`config.mk`:
```
export PLATFORM = asap7
export DESIGN_NAME = cc_gates_scan_ctrl
export DESIGN_NICKNAME = d
export VERILOG_FILES = /design/src/rtl/cc_gates_scan_ctrl.sv
export SDC_FILE = /design/constraint.sdc
export NUM_CORES = 1
export LEC_CHECK = 0
export ABC_AREA = 1
export BUFFER_PORTS_ARGS = -buffer_cell BUFx2_ASAP7_75t_R
export CORE_ASPECT_RATIO = 2
export CORE_MARGIN = 0.5
export CORE_UTILIZATION = 28
export CORNER = TC
export CTS_CLUSTER_SIZE = 40
export DETAILED_ROUTE_END_ITERATION = 10
export GPL_TIMING_DRIVEN = 1
export SKIP_LAST_GASP = 1
export SLEW_MARGIN = 15
export SYNTH_ARGS = -nofsm -noshare
export SYNTH_HDL_FRONTEND = slang
export SYNTH_SLANG_ARGS = --single-unit
```
`constraint.sdc`:
```
# times in ps, capacitances in fF
create_clock -name SC_GATESCAN_CLOCK_50 -period 233 [get_ports SC_GATESCAN_CLOCK_50]
set_clock_uncertainty 10 [all_clocks]
set_input_delay 11.65 -clock SC_GATESCAN_CLOCK_50 [delete_from_list [all_inputs] [get_ports SC_GATESCAN_CLOCK_50]]
set_output_delay 11.65 -clock SC_GATESCAN_CLOCK_50 [all_outputs]
set_load 0.5 [all_outputs]
```
`src/rtl/cc_gates_scan_ctrl.sv`:
```
// Scan sequencer: steps {a,b} through 00..11 on the gate block and returns the selected gate's truth table.
// Optional golden-table self-check is built when SC_GATESCAN_SELFCHECK_EN is defined.
module cc_gates_scan_ctrl #(
   parameter int unsigned SETTLE_CYCLES = 1
) (
   input  logic       SC_GATESCAN_CLOCK_50,
   input  logic       SC_GATESCAN_RESET_InHigh,
   input  logic       SC_GATESCAN_start_In,
   input  logic [2:0] SC_GATESCAN_op_In,
   input  logic [7:0] SC_GATESCAN_gate_In,
   output logic       SC_GATESCAN_a_Out,
   output logic       SC_GATESCAN_b_Out,
   output logic       SC_GATESCAN_busy_Out,
   output logic       SC_GATESCAN_done_Out,
   output logic [3:0] SC_GATESCAN_table_Out,
   output logic       SC_GATESCAN_err_Out
);

   localparam int unsigned CNT_W = 4;
   localparam logic [CNT_W-1:0] SETTLE_LAST = CNT_W'(SETTLE_CYCLES - 1);

   typedef enum logic [1:0] {IDLE, DRIVE, SAMPLE, DONE} state_t;

   state_t           state_q;
   logic [2:0]       op_q;
   logic [1:0]       idx_q;
   logic [CNT_W-1:0] cnt_q;
   logic             a_q, b_q, busy_q, done_q;
   logic [3:0]       table_q;

   logic       sel_c;
   logic [1:0] idx_nxt_c;
   logic [3:0] table_d;

   assign sel_c     = SC_GATESCAN_gate_In[op_q];
   assign idx_nxt_c = idx_q + 2'd1;

   // Current table with the sampled gate bit merged in at idx
   always_comb begin
      table_d        = table_q;
      table_d[idx_q] = sel_c;
   end

   always_ff @(posedge SC_GATESCAN_CLOCK_50 or posedge SC_GATESCAN_RESET_InHigh) begin
      if (SC_GATESCAN_RESET_InHigh) begin
         state_q <= IDLE;
         op_q    <= 3'd0;
         idx_q   <= 2'd0;
         cnt_q   <= '0;
         a_q     <= 1'b0;
         b_q     <= 1'b0;
         busy_q  <= 1'b0;
         done_q  <= 1'b0;
         table_q <= 4'h0;
      end else begin
         case (state_q)
            IDLE: begin
               done_q <= 1'b0;
               if (SC_GATESCAN_start_In) begin
                  op_q    <= SC_GATESCAN_op_In;
                  idx_q   <= 2'd0;
                  cnt_q   <= '0;
                  table_q <= 4'h0;
                  a_q     <= 1'b0;
                  b_q     <= 1'b0;
                  busy_q  <= 1'b1;
                  state_q <= DRIVE;
               end
            end
            DRIVE: begin
               if (cnt_q == SETTLE_LAST) begin
                  cnt_q   <= '0;
                  state_q <= SAMPLE;
               end else begin
                  cnt_q <= cnt_q + CNT_W'(1);
               end
            end
            SAMPLE: begin
               table_q <= table_d;
               if (idx_q == 2'd3) begin
                  a_q     <= 1'b0;
                  b_q     <= 1'b0;
                  busy_q  <= 1'b0;
                  done_q  <= 1'b1;
                  state_q <= DONE;
               end else begin
                  idx_q   <= idx_nxt_c;
                  a_q     <= idx_nxt_c[1];
                  b_q     <= idx_nxt_c[0];
                  state_q <= DRIVE;
               end
            end
            DONE: begin
               done_q  <= 1'b0;
               state_q <= IDLE;
            end
            default: state_q <= IDLE;
         endcase
      end
   end

`ifdef SC_GATESCAN_SELFCHECK_EN
   logic err_q;

   function automatic logic [3:0] golden(input logic [2:0] op);
      case (op)
         3'd0, 3'd1:       golden = 4'b1000;
         3'd2:             golden = 4'b1110;
         3'd3, 3'd4, 3'd5: golden = 4'b0110;
         3'd6:             golden = 4'b0111;
         default:          golden = 4'b0001;
      endcase
   endfunction

   // Sticky mismatch flag, evaluated once the table is complete
   always_ff @(posedge SC_GATESCAN_CLOCK_50 or posedge SC_GATESCAN_RESET_InHigh) begin
      if (SC_GATESCAN_RESET_InHigh) begin
         err_q <= 1'b0;
      end else if (state_q == IDLE && SC_GATESCAN_start_In) begin
         err_q <= 1'b0;
      end else if (state_q == DONE) begin
         err_q <= (table_q != golden(op_q));
      end
   end

   assign SC_GATESCAN_err_Out = err_q;
`else
   assign SC_GATESCAN_err_Out = 1'b0;
`endif

   assign SC_GATESCAN_a_Out     = a_q;
   assign SC_GATESCAN_b_Out     = b_q;
   assign SC_GATESCAN_busy_Out  = busy_q;
   assign SC_GATESCAN_done_Out  = done_q;
   assign SC_GATESCAN_table_Out = table_q;

endmodule

```
# Yosys cells after proc, flatten, opt, wreduce, memory -nomap -nowiden
# Cells that the tools add are included.
totals:
  ramBits: 0
  input_bits: 14
  latch_bits: 0
  mem_count: 0
  wordCells: 62
  rom_bits: 0
  ff_bits: 19
classes:
  mul: 0
  div: 0
  bitwise_logic: 0
  eq_ne: 8
  add_sub_neg: 2
  reduce_logical: 14
  n_lt_le_gt_ge: 3
  n_mux: 26
  shift: 0
ops:
  columns: ["op", "n"]
  rows:
  - ["case mux 4 bit (2 select lines)", 2]
  - ["2-to-1 mux 2 bit", 5]
  - ["AND reduction 2 bit", 5]
  - ["2-to-1 mux 1 bit", 8]
  - ["2-to-1 mux 4 bit", 2]
  - ["!= test 2 bit, second input constant", 4]
  - ["case mux 1 bit (2 select lines)", 4]
  - ["case mux 2 bit (4 select lines)", 1]
  - ["== test 2 bit, second input constant", 3]
  - ["AND reduction 3 bit", 2]
  - ["nonzero test 2 bit", 3]
  - ["adder 4 x 1 -> 4 bit, second input constant", 1]
  - ["bitwise mux 4 bit", 1]
  - ["logical NOT 4 bit", 1]
  - ["< comparator 3 x 4 -> 1 bit, second input constant", 1]
  - ["case mux 2 bit (2 select lines)", 1]
  - ["binary-select mux 1 bit (select 3 bit)", 1]
  - ["< comparator 2 x 3 -> 1 bit, second input constant", 1]
  - ["adder 2 x 1 -> 2 bit, second input constant", 1]
  - ["demux 1 bit (select 2 bit)", 1]
  - ["== test 2 x 1 -> 1 bit, second input constant", 1]
  - [">= comparator 2 x 1 -> 1 bit, second input constant", 1]
  - ["logical NOT 2 bit", 1]
  - ["OR reduction 2 bit", 1]
  - ["logical AND 1 bit", 1]

# Logic depth before layout (Yosys ltp)
# Gate-level depths: netlist of the first run.
depth:
  depth_word: 6
  depth_mapped: 6

# Worst setup path before layout of the first run
# No wires, ideal clock.
synth_timing:
  path_type: "register to register"
  from: "register state_q[1]"
  to: "register idx_q[1]"
  path_stages_with_launch: 6
  arrival_time_ps: 173.5
  period_less_slack_ps: 211.6
  slack_ps: 21.4
  required_ps: 194.9
  cell_sequence: "DFFASRHQNx1 -> INVx4 -> NAND2x2 -> AO21x1 -> AO21x1 -> OAI21x1"
synth_between:
  elab_chain_len: 3
  elab_cells_between_ends: 7
  classes_between: "eq/ne: 3; mux: 1; reduce/logical: 3"
synth_lines:
  columns: ["element", "line", "source"]
  rows:
  - ["start: declaration", "24", "state_t state_q;"]
  - ["start signal: assignment", "46", "state_q <= IDLE;"]
  - ["start signal: assignment", "67", "state_q <= DRIVE;"]
  - ["start signal: assignment", "73", "state_q <= SAMPLE;"]
  - ["== test 2 bit / logical NOT 2 bit (equally long branches)", "56", "case (state_q)"]
  - ["!= test 2 bit (no line) / nonzero test 2 bit (equally long branches)", null, null]
  - ["AND reduction 3 bit (no line)", null, null]
  - ["end signal: assignment", "87", "idx_q <= idx_nxt_c;"]
  - ["end: declaration", "26", "logic [1:0] idx_q;"]
# Several ways; a longest one is shown, not always the timed one.
# A chain may end at the register's enable or synchronous reset.

# Worst setup path after layout of the first run
layout_timing:
  from: "register state_q[0]"
  to: "register op_q[2]"
layout_between:
  elab_chain_len: 2
layout_lines:
  columns: ["element", "line", "source"]
  rows:
  - ["logical NOT 2 bit", "56", null]
  - ["AND reduction 2 bit (no line)", null, null]
  - ["end signal: assignment", "60", "op_q <= SC_GATESCAN_op_In;"]
  - ["end: declaration", "25", "logic [2:0] op_q;"]
# No other way between the ends.

==> flow_summary_export.csv, run 1 <==
group,metric,value,unit
die,coreArea,52.6,sq um
logic_synthesis,synth_top_area_share,0.472,
clocking,cts_resized,0,
route,m2_length,92,microns
clocking,postCtsSetupBuffers,0,
die,dieHeight,11.4,microns
critical_path,crit_type,"flop to flop",
route,wl,239,microns
route,top_layer_used,"M5",
cells_and_area,num-nets-final,177,
global_routing,grtUsageTotal,0.0467,
global_routing,grt_pass1_wl,430,microns
logic_synthesis,syn_area,15.3,sq um
cells_and_area,area.sequential,7.20,sq um
route,vias_per_cell,4.45,
place,pre_cts_slack,15.4,ps
route,vias,1059,
place,dp_hpwl,196,microns
timing,finalCritPeriodShare,0.930,
die,die_area,71.1,sq um
flow_run,drv_cap,0,
route,dr.pass1.iters,3,
logic_synthesis,synth.yosys.seq_area_share,0.472,
die,initial_utilization,0.290,
logic_synthesis,synthTopCellsByArea,"DFFASRHQNx1 47%, OAI21x1 7.6%, NOR2x1 7.5%",
critical_path,cp_max_fo,7,
critical_path,cp.arrival,255,ps
power_and_ir_drop,power_per_cell_area,20700,nW/um^2
power_and_ir_drop,leakage,12.9,nW
timing,tns,0,ps
cells_and_area,layout_common_cells,"32 x BUFx2, 19 x DFFASRHQNx1, 19 x TIEHIx1, 19 x INVx1, 13 x NOR2x1",
cells_and_area,syn_to_final_growth,36.2,%
global_routing,first_global_vias,1082,
timing,max_slew_margin,0.508,
global_routing,grt_start_max_net_pins,20,
route,detail-route-antenna-nets,0,
timing,layout_setup_ws,16.4,ps
place,port_buffers,21,
timing,slew_viol_final,0,
clocking,root_buffer,"BUFx2",
clocking,cts_tree,"done",
cells_and_area,layout_commonest_cell,"BUFx2",
critical_path,critPathLaunchType,"flop",
route,wl_m4,12,microns
critical_path,end_kind,"flop",
die,fp.dieW,6.22,microns
logic_synthesis,synth_area_per_cell,0.139,sq um
route,wl_m3,126,microns
clocking,clk_pin_slew,35,ps
logic_synthesis,synth.distinct_cells,25,
cells_and_area,final_layout_size_suffix_gt1_frac,0.290,
timing,fmax,4620,MHz
cells_and_area,multi_input_area,6.43,sq um
cells_and_area,diodes,0,
route,drc,0,
timing,fin_crit,217,ps
cells_and_area,nFillCells,297,
logic_synthesis,netlist_instances,110,
critical_path,cp.required,272,ps
outcome,outcome,"finished clean",
route,drtIter0Drc,14,
timing,rsz0062_at_grt,"false",
power_and_ir_drop,max-vdd-ir-drop,7.41,mV
logic_synthesis,synth_warnings,1,
hold_path,hp-class,"primary input to flop",
logic_synthesis,yosysTopAreaCell,"DFFASRHQNx1",
clocking,clk_latency,47,ps
route,wl_per_cell,1.00,microns
clocking,cts_made_buffers,3,
logic_synthesis,ys_seq_elements,19,
place,gp_congestion,0.530,
power_and_ir_drop,total_power,0.430,mW
clocking,cts_num_sinks,19,
timing,worstMarginPinSlew,158,ps
clocking,clockBufferDepth,2,
die,ios,23,
global_routing,globalRouteOverflowTotal,0,
timing,hold_viol,0,
die,core.rowCount,38,
clocking,htree_levels,1,
timing,setup_viol_count_final,0,
logic make-up (layout without fill, tap and decap cells):
kind of cell / Yosys count / in the layout / synth area share
simple gates: 29 / 29 / 0.172
buf+inv: 27 / 61 / 0.100
compound gates: 32 / 32 / 0.239
xor+xnor: 1 / 1 / 0.0105
other cells: 2 / 20 / 0.00574
flops: 19 / 19 / 0.472
cells in the mapped netlist:
cell type,n
DFFASRHQNx1,19
AO32x1,2
OR3x2,1
TIELOx1,1
AOI21x1,6
BUFx2,1
NOR2x1,13
AO31x2,1
INVx3,1
XNOR2x2,1
INVx1,19
OAI22x1,2
AND3x1,4
NAND2x1,7
TIEHIx1,1
OR2x2,1
AND4x1,1
INVx2,3
NAND2x2,1
AO21x1,10
AOI22x1,1
INVx4,1
OAI21x1,10
OR3x1,1
BUFx6f,2
critical path, stage by stage, from the launching register on:
cell,delay [ps]
DFFASRHQNx1,87
AND3x1,50
BUFx3,33
NOR2x1,12
AO21x1,24
power by group:
group          internal, mW  switching, mW  total, mW
clock                0.0313         0.0312     0.0625
combinational        0.0877          0.125      0.213
sequential            0.125         0.0292      0.155
per-stage QoR:
stage,cell area (sq um),hold WS [ps],instances,util
floorplan,16.0,9.55,128,-
global placement,19.8,26.1,226,0.376
detailed placement,19.8,26.5,226,0.376
CTS,20.8,2.13,238,0.395
global route,20.8,0.556,238,0.395
finish,20.8,1.76,238,0.395
cell type report:
type | count | area share
sequential | 19 | 0.347
multi-input combinational | 62 | 0.309
clock buffer | 4 | 0.0204
inverter | 24 | 0.0561
tap | 76 | 0.107
timing repair buffer | 33 | 0.119
tie | 20 | 0.0421
registers in the layout (all words and copies together), names as in the netlist:
| name | flops |
|---|---|
| SC_GATESCAN_a_Out | 1 |
| SC_GATESCAN_b_Out | 1 |
| SC_GATESCAN_busy_Out | 1 |
| SC_GATESCAN_done_Out | 1 |
| SC_GATESCAN_table_Out | 4 |
| cnt_q | 4 |
| idx_q | 2 |
| op_q | 3 |
| state_q | 2 |
final timing paths:
check | from | end | slack, ps | depth (start not counted)
max | state_q[0]$_DFFE_PP0P_ | op_q[2]$_DFFE_PP0P_ | 16 | 4
min | SC_GATESCAN_op_In[1] | op_q[1]$_DFFE_PP0P_ | 2 | 4
max reg2reg | state_q[0]$_DFFE_PP0P_ | op_q[2]$_DFFE_PP0P_ | 16 | 4
min reg2reg | SC_GATESCAN_done_Out$_DFFE_PP0P_ | SC_GATESCAN_done_Out$_DFFE_PP0P_ | 46 | 1
max in group asynchronous | SC_GATESCAN_RESET_InHigh | SC_GATESCAN_done_Out$_DFFE_PP0P_ | 179 | 3
min in group asynchronous | SC_GATESCAN_RESET_InHigh | state_q[0]$_DFFE_PP0P_ | 4 | 3
layer usage:
metal / track usage / vias to the layer above
M3: 0.0905 / 37
M2: 0.115 / 577
M1: - / 432
M5: 0.0147 / 0
M4: 0.00950 / 13
M7: 0 / -
M6: 0 / 0
timing repair:
action,CTS,global route
hold buffers,8,0
hold endpoints to repair,24,0
setup endpoints to repair,0,0
No activity file was read; power rests on OpenSTA's default activity.
==> run 2, diff against run 1 <==
Clock period 233 ps to 260 ps, I/O delays scaled along.
==> flow_summary_export.csv, run 2 (synthesis gave the netlist of run 1 again) <==
group,metric,value,unit
route,detail-route-antenna-nets,0,
clocking,clk_pin_slew,35,ps
die,coreArea,52.6,sq um
outcome,outcome,"finished clean",
cells_and_area,layout_commonest_cell,"BUFx2",
clocking,cts_tree,"done",
die,core.rowCount,38,
hold_path,hp-class,"primary input to flop",
critical_path,cp.required,283,ps
power_and_ir_drop,power_per_cell_area,18400,nW/um^2
global_routing,first_global_vias,1094,
clocking,htree_levels,1,
timing,max_slew_margin,0.507,
critical_path,slowest_delay,89,ps
timing,rsz0062_at_grt,"false",
timing,finalCritPeriodShare,0.895,
place,gp_congestion,0.519,
timing,fin_crit,233,ps
die,dieHeight,11.4,microns
global_routing,grt_start_max_net_pins,20,
route,vias_per_cell,4.42,
place,dp_hpwl,189,microns
timing,slew_viol_final,0,
route,m2_length,92,microns
cells_and_area,finish.utilization,0.391,
cells_and_area,final_layout_size_suffix_gt1_frac,0.281,
cells_and_area,layout_common_cells,"32 x BUFx2, 19 x DFFASRHQNx1, 19 x TIEHIx1, 19 x INVx1, 13 x NOR2x1",
route,drc,0,
clocking,cts_made_buffers,3,
global_routing,globalRouteOverflowTotal,0,
die,fp.dieW,6.22,microns
die,ios,23,
timing,hold_viol,0,
critical_path,critPathLaunchType,"flop",
timing,tns,0,ps
critical_path,cpMostUsedCell,"AOI21x1",
route,drtIter0Drc,15,
route,dr.pass1.iters,2,
cells_and_area,diodes,0,
critical_path,cp_max_fo,10,
power_and_ir_drop,max-vdd-ir-drop,5.73,mV
critical_path,r2r_slack,27,ps
critical_path,crit_start,"state_q[0]$_DFFE_PP0P_",
critical_path,end_kind,"flop",
critical_path,worst_r2r_endpoint,"SC_GATESCAN_table_Out[2]$_DFFE_PP0P_",
die,die_area,71.1,sq um
timing,setup_viol_count_final,0,
global_routing,grtUsageTotal,0.0433,
clocking,clockBufferDepth,2,
critical_path,r2r_start,"state_q[0]$_DFFE_PP0P_",
critical_path,crit_type,"flop to flop",
flow_run,drv_cap,0,
route,wl_m4,12,microns
clocking,root_buffer,"BUFx2",
clocking,cts_resized,0,
clocking,cts_num_sinks,19,
route,wl_m3,121,microns
die,initial_utilization,0.290,
route,wl,233,microns
place,port_buffers,21,
critical_path,worst_path_max_delay_cell,"DFFASRHQNx1",
clocking,clk_latency,47,ps
cells_and_area,syn_to_final_growth,35.1,%
route,wl_per_cell,0.987,microns
critical_path,crit_path_end,"SC_GATESCAN_table_Out[2]$_DFFE_PP0P_",
clocking,postCtsSetupBuffers,0,
route,vias,1043,
critical_path,reg2reg_depth,4,
power_and_ir_drop,leakage,12.6,nW
clocking,cts_hold_buf,8,
timing,worstMarginPinSlew,158,ps
critical_path,cp.arrival,255,ps
cells_and_area,num-nets-final,175,
timing,fmax,4300,MHz
global_routing,grt_pass1_wl,396,microns
critical_path,path_cells,"AND3x1, INVx2, AOI21x1, AOI21x1",
==> run 2: worst min path at each step <==
stage / start / cells past startpoint / endpoint
floorplan: SC_GATESCAN_op_In[0] / 1 / op_q[0]$_DFFE_PP0P_
global placement: SC_GATESCAN_op_In[1] / 2 / op_q[1]$_DFFE_PP0P_
detailed placement: SC_GATESCAN_op_In[2] / 2 / op_q[2]$_DFFE_PP0P_
CTS: SC_GATESCAN_op_In[2] / 4 / op_q[2]$_DFFE_PP0P_
global route: SC_GATESCAN_op_In[1] / 4 / op_q[1]$_DFFE_PP0P_
finish: SC_GATESCAN_op_In[0] / 4 / op_q[0]$_DFFE_PP0P_
==> run 2: layer usage <==
layer,global-route usage,vias to the layer above,part of all wire
M1,-,428,-
M2,0.0990,560,0.39
M3,0.0896,41,0.52
M4,0.00887,14,0.052
M5,0.0136,0,0.030
M6,0,0,0
M7,0,-,0
==> run 2: worst max-delay path, delay by kind of cell, from the launching register on <==
kind / cells / cell delay, ps
flip-flops: 1 / 89
AND/OR/NAND/NOR: 1 / 57
buffers and inverters: 1 / 31
AO/OA/AOI/OAI: 2 / 29
==> run 2: layout make-up <==
class / count / area [sq um]
Tap cell: 76 / 2.22
Sequential cell: 19 / 7.20
Tie cell: 20 / 0.875
Fill cell: 284 / 32.0
Inverter: 24 / 1.17
Multi-Input combinational cell: 62 / 6.43
Clock buffer: 4 / 0.423
Timing Repair Buffer: 31 / 2.29
==> run 2: report_power, final <==
| part | switching, mW | total [mW] | internal [mW] |
|---|---|---|---|
| sequential | 0.0270 | 0.139 | 0.112 |
| combinational | 0.110 | 0.184 | 0.0744 |
| clock | 0.0282 | 0.0563 | 0.0280 |
| total | 0.165 | 0.380 | 0.215 |
==> run 2: through the flow <==
step / area [sq um] / instances / hold WS (ps) / power (mW) / setup WS [ps]
floorplan: 16.0 / 128 / 10.9 / 0.296 / 48.4
global placement: 19.6 / 224 / 28.5 / 0.325 / 30.0
detailed placement: 19.6 / 224 / 28.2 / 0.327 / 25.0
CTS: 20.6 / 236 / 3.48 / 0.383 / 27.1
global route: 20.6 / 236 / 2.19 / 0.397 / 17.8
finish: 20.6 / 236 / 3.28 / 0.380 / 27.2
==> run 3, diff against run 2 <==
Clock period 260 ps to 270 ps, I/O delays scaled along.
==> flow_summary_export.csv, run 3 (synthesis gave the netlist of run 1 again) <==
group,metric,value,unit
clocking,postCtsSetupBuffers,0,
hold_path,hold-path-endpoint,"op_q[0]$_DFFE_PP0P_",
critical_path,crit_start,"state_q[0]$_DFFE_PP0P_",
die,dieHeight,11.4,microns
clocking,clk_latency,47,ps
clocking,root_buffer,"BUFx2",
critical_path,reg2reg_depth,4,
power_and_ir_drop,total_power,0.365,mW
timing,finalCritPeriodShare,0.861,
cells_and_area,layout_commonest_cell,"BUFx2",
clocking,cts_num_sinks,19,
clocking,cts_hold_buf,8,
hold_path,hold_path_depth,4,
critical_path,crit_type,"flop to flop",
route,dr.pass1.iters,2,
critical_path,critPathLaunchType,"flop",
critical_path,cp_max_fo,10,
cells_and_area,nFillCells,290,
cells_and_area,diodes,0,
route,vias,1032,
route,wl_per_cell,0.992,microns
timing,worstMarginPinSlew,161,ps
place,port_buffers,21,
global_routing,grt_start_max_net_pins,20,
power_and_ir_drop,power_per_cell_area,17700,nW/um^2
route,m2_length,88,microns
timing,tns,0,ps
place,dp_hpwl,189,microns
timing,setup_viol_count_final,0,
timing,hold_viol,0,
clocking,cts_tree,"done",
flow_run,drv_cap,0,
route,wl,234,microns
global_routing,grtUsageTotal,0.0436,
place,gp_congestion,0.521,
die,initial_utilization,0.290,
power_and_ir_drop,sw_frac_of_total,0.433,
cells_and_area,post-route-cell-area,20.6,sq um
timing,rsz0062_at_grt,"false",
route,drtIter0Drc,11,
critical_path,r2r_slack,38,ps
critical_path,worst_r2r_endpoint,"SC_GATESCAN_table_Out[2]$_DFFE_PP0P_",
critical_path,cp.required,290,ps
power_and_ir_drop,comb_power_share,0.478,
global_routing,first_global_vias,1064,
cells_and_area,layout_common_cells,"32 x BUFx2, 19 x DFFASRHQNx1, 19 x TIEHIx1, 19 x INVx1, 13 x NOR2x1",
die,die_area,71.1,sq um
power_and_ir_drop,leakage,12.6,nW
power_and_ir_drop,p_sw,0.158,mW
route,detail-route-antenna-nets,0,
clocking,cts_resized,0,
route,wl_m4,16,microns
critical_path,cp.arrival,252,ps
power_and_ir_drop,seqPwrFrac,0.376,
critical_path,r2r_start,"state_q[0]$_DFFE_PP0P_",
clocking,htree_levels,1,
die,coreArea,52.6,sq um
power_and_ir_drop,intPower,0.207,mW
clocking,clockBufferDepth,2,
die,fp.dieW,6.22,microns
place,place_area,19.6,sq um
timing,fmax,4300,MHz
timing,slew_viol_final,0,
cells_and_area,num-nets-final,175,
die,ios,23,
hold_path,min-delay-start,"SC_GATESCAN_op_In[0]",
power_and_ir_drop,max-vdd-ir-drop,6.00,mV
clocking,cts_made_buffers,3,
timing,fin_crit,232,ps
global_routing,globalRouteOverflowTotal,0,
route,wl_m3,125,microns
hold_path,hp-class,"primary input to flop",
critical_path,end_kind,"flop",
route,drc,0,
cells_and_area,final_layout_size_suffix_gt1_frac,0.281,
die,core.rowCount,38,
timing,max_slew_margin,0.498,
global_routing,grt_pass1_wl,406,microns
clocking,clk_pin_slew,35,ps
route,vias_per_cell,4.37,
cells_and_area,syn_to_final_growth,35.1,%
outcome,outcome,"finished clean",
power_and_ir_drop,power.share.clock,0.146,
## run 3: cell counts in the layout (fill, tap and decap cells not counted)
No cell type changed its count.
## run 3: cell type report
| type | count | area (sq um) | area share |
|---|---|---|---|
| clock buffers | 4 | 0.423 | 0.0205 |
| flip-flops and latches | 19 | 7.20 | 0.350 |
| tie cells | 20 | 0.875 | 0.0425 |
| multi-input cells | 62 | 6.43 | 0.312 |
| inverters | 24 | 1.17 | 0.0566 |
| repair buffers | 31 | 2.29 | 0.111 |
| well taps | 76 | 2.22 | 0.108 |
## run 3: worst max path at each step
| stage | to | depth (start not counted) | slack (ps) |
|---|---|---|---|
| finish | SC_GATESCAN_table_Out[2]$_DFFE_PP0P_ | 4 | 38 |
| global route | SC_GATESCAN_table_Out[2]$_DFFE_PP0P_ | 4 | 25 |
| CTS | SC_GATESCAN_table_Out[0]$_DFFE_PP0P_ | 4 | 35 |
| detailed placement | SC_GATESCAN_table_Out[0]$_DFFE_PP0P_ | 4 | 35 |
| global placement | SC_GATESCAN_table_Out[1]$_DFFE_PP0P_ | 4 | 40 |
| floorplan | idx_q[1]$_DFFE_PP0P_ | 5 | 58 |
## run 3: critical path: stages (launching register included)
cell,delay [ps]
DFFASRHQNx1,87
AND3x1,57
INVx2,31
AOI21x1,16
AOI21x1,14
## run 3: through the flow
step / util / worst slack [ps] / std cells / hold slack [ps]
floorplan: - / 58.4 / 128 / 11.4
global placement: 0.372 / 39.5 / 224 / 28.8
detailed placement: 0.372 / 35.4 / 224 / 28.8
CTS: 0.391 / 34.8 / 236 / 4.24
global route: 0.391 / 24.9 / 236 / 3.44
finish: 0.391 / 37.7 / 236 / 3.59
## run 3: routing by layer
metal	part of all wire	vias to the layer above	track usage
M2	0.38	545	0.102
M5	0.017	0	0.0107
M6	0	0	0
M7	0	-	0
M3	0.53	46	0.0892
M4	0.068	13	0.0114
M1	-	428	-
## run 3: power by group through the flow
stage,logic (mW),registers (mW),clock network [mW]
floorplan,0.149,0.136,0
global placement,0.173,0.140,0
detailed placement,0.174,0.140,0
CTS,0.177,0.138,0.0542
global route,0.186,0.140,0.0560
finish,0.175,0.137,0.0534
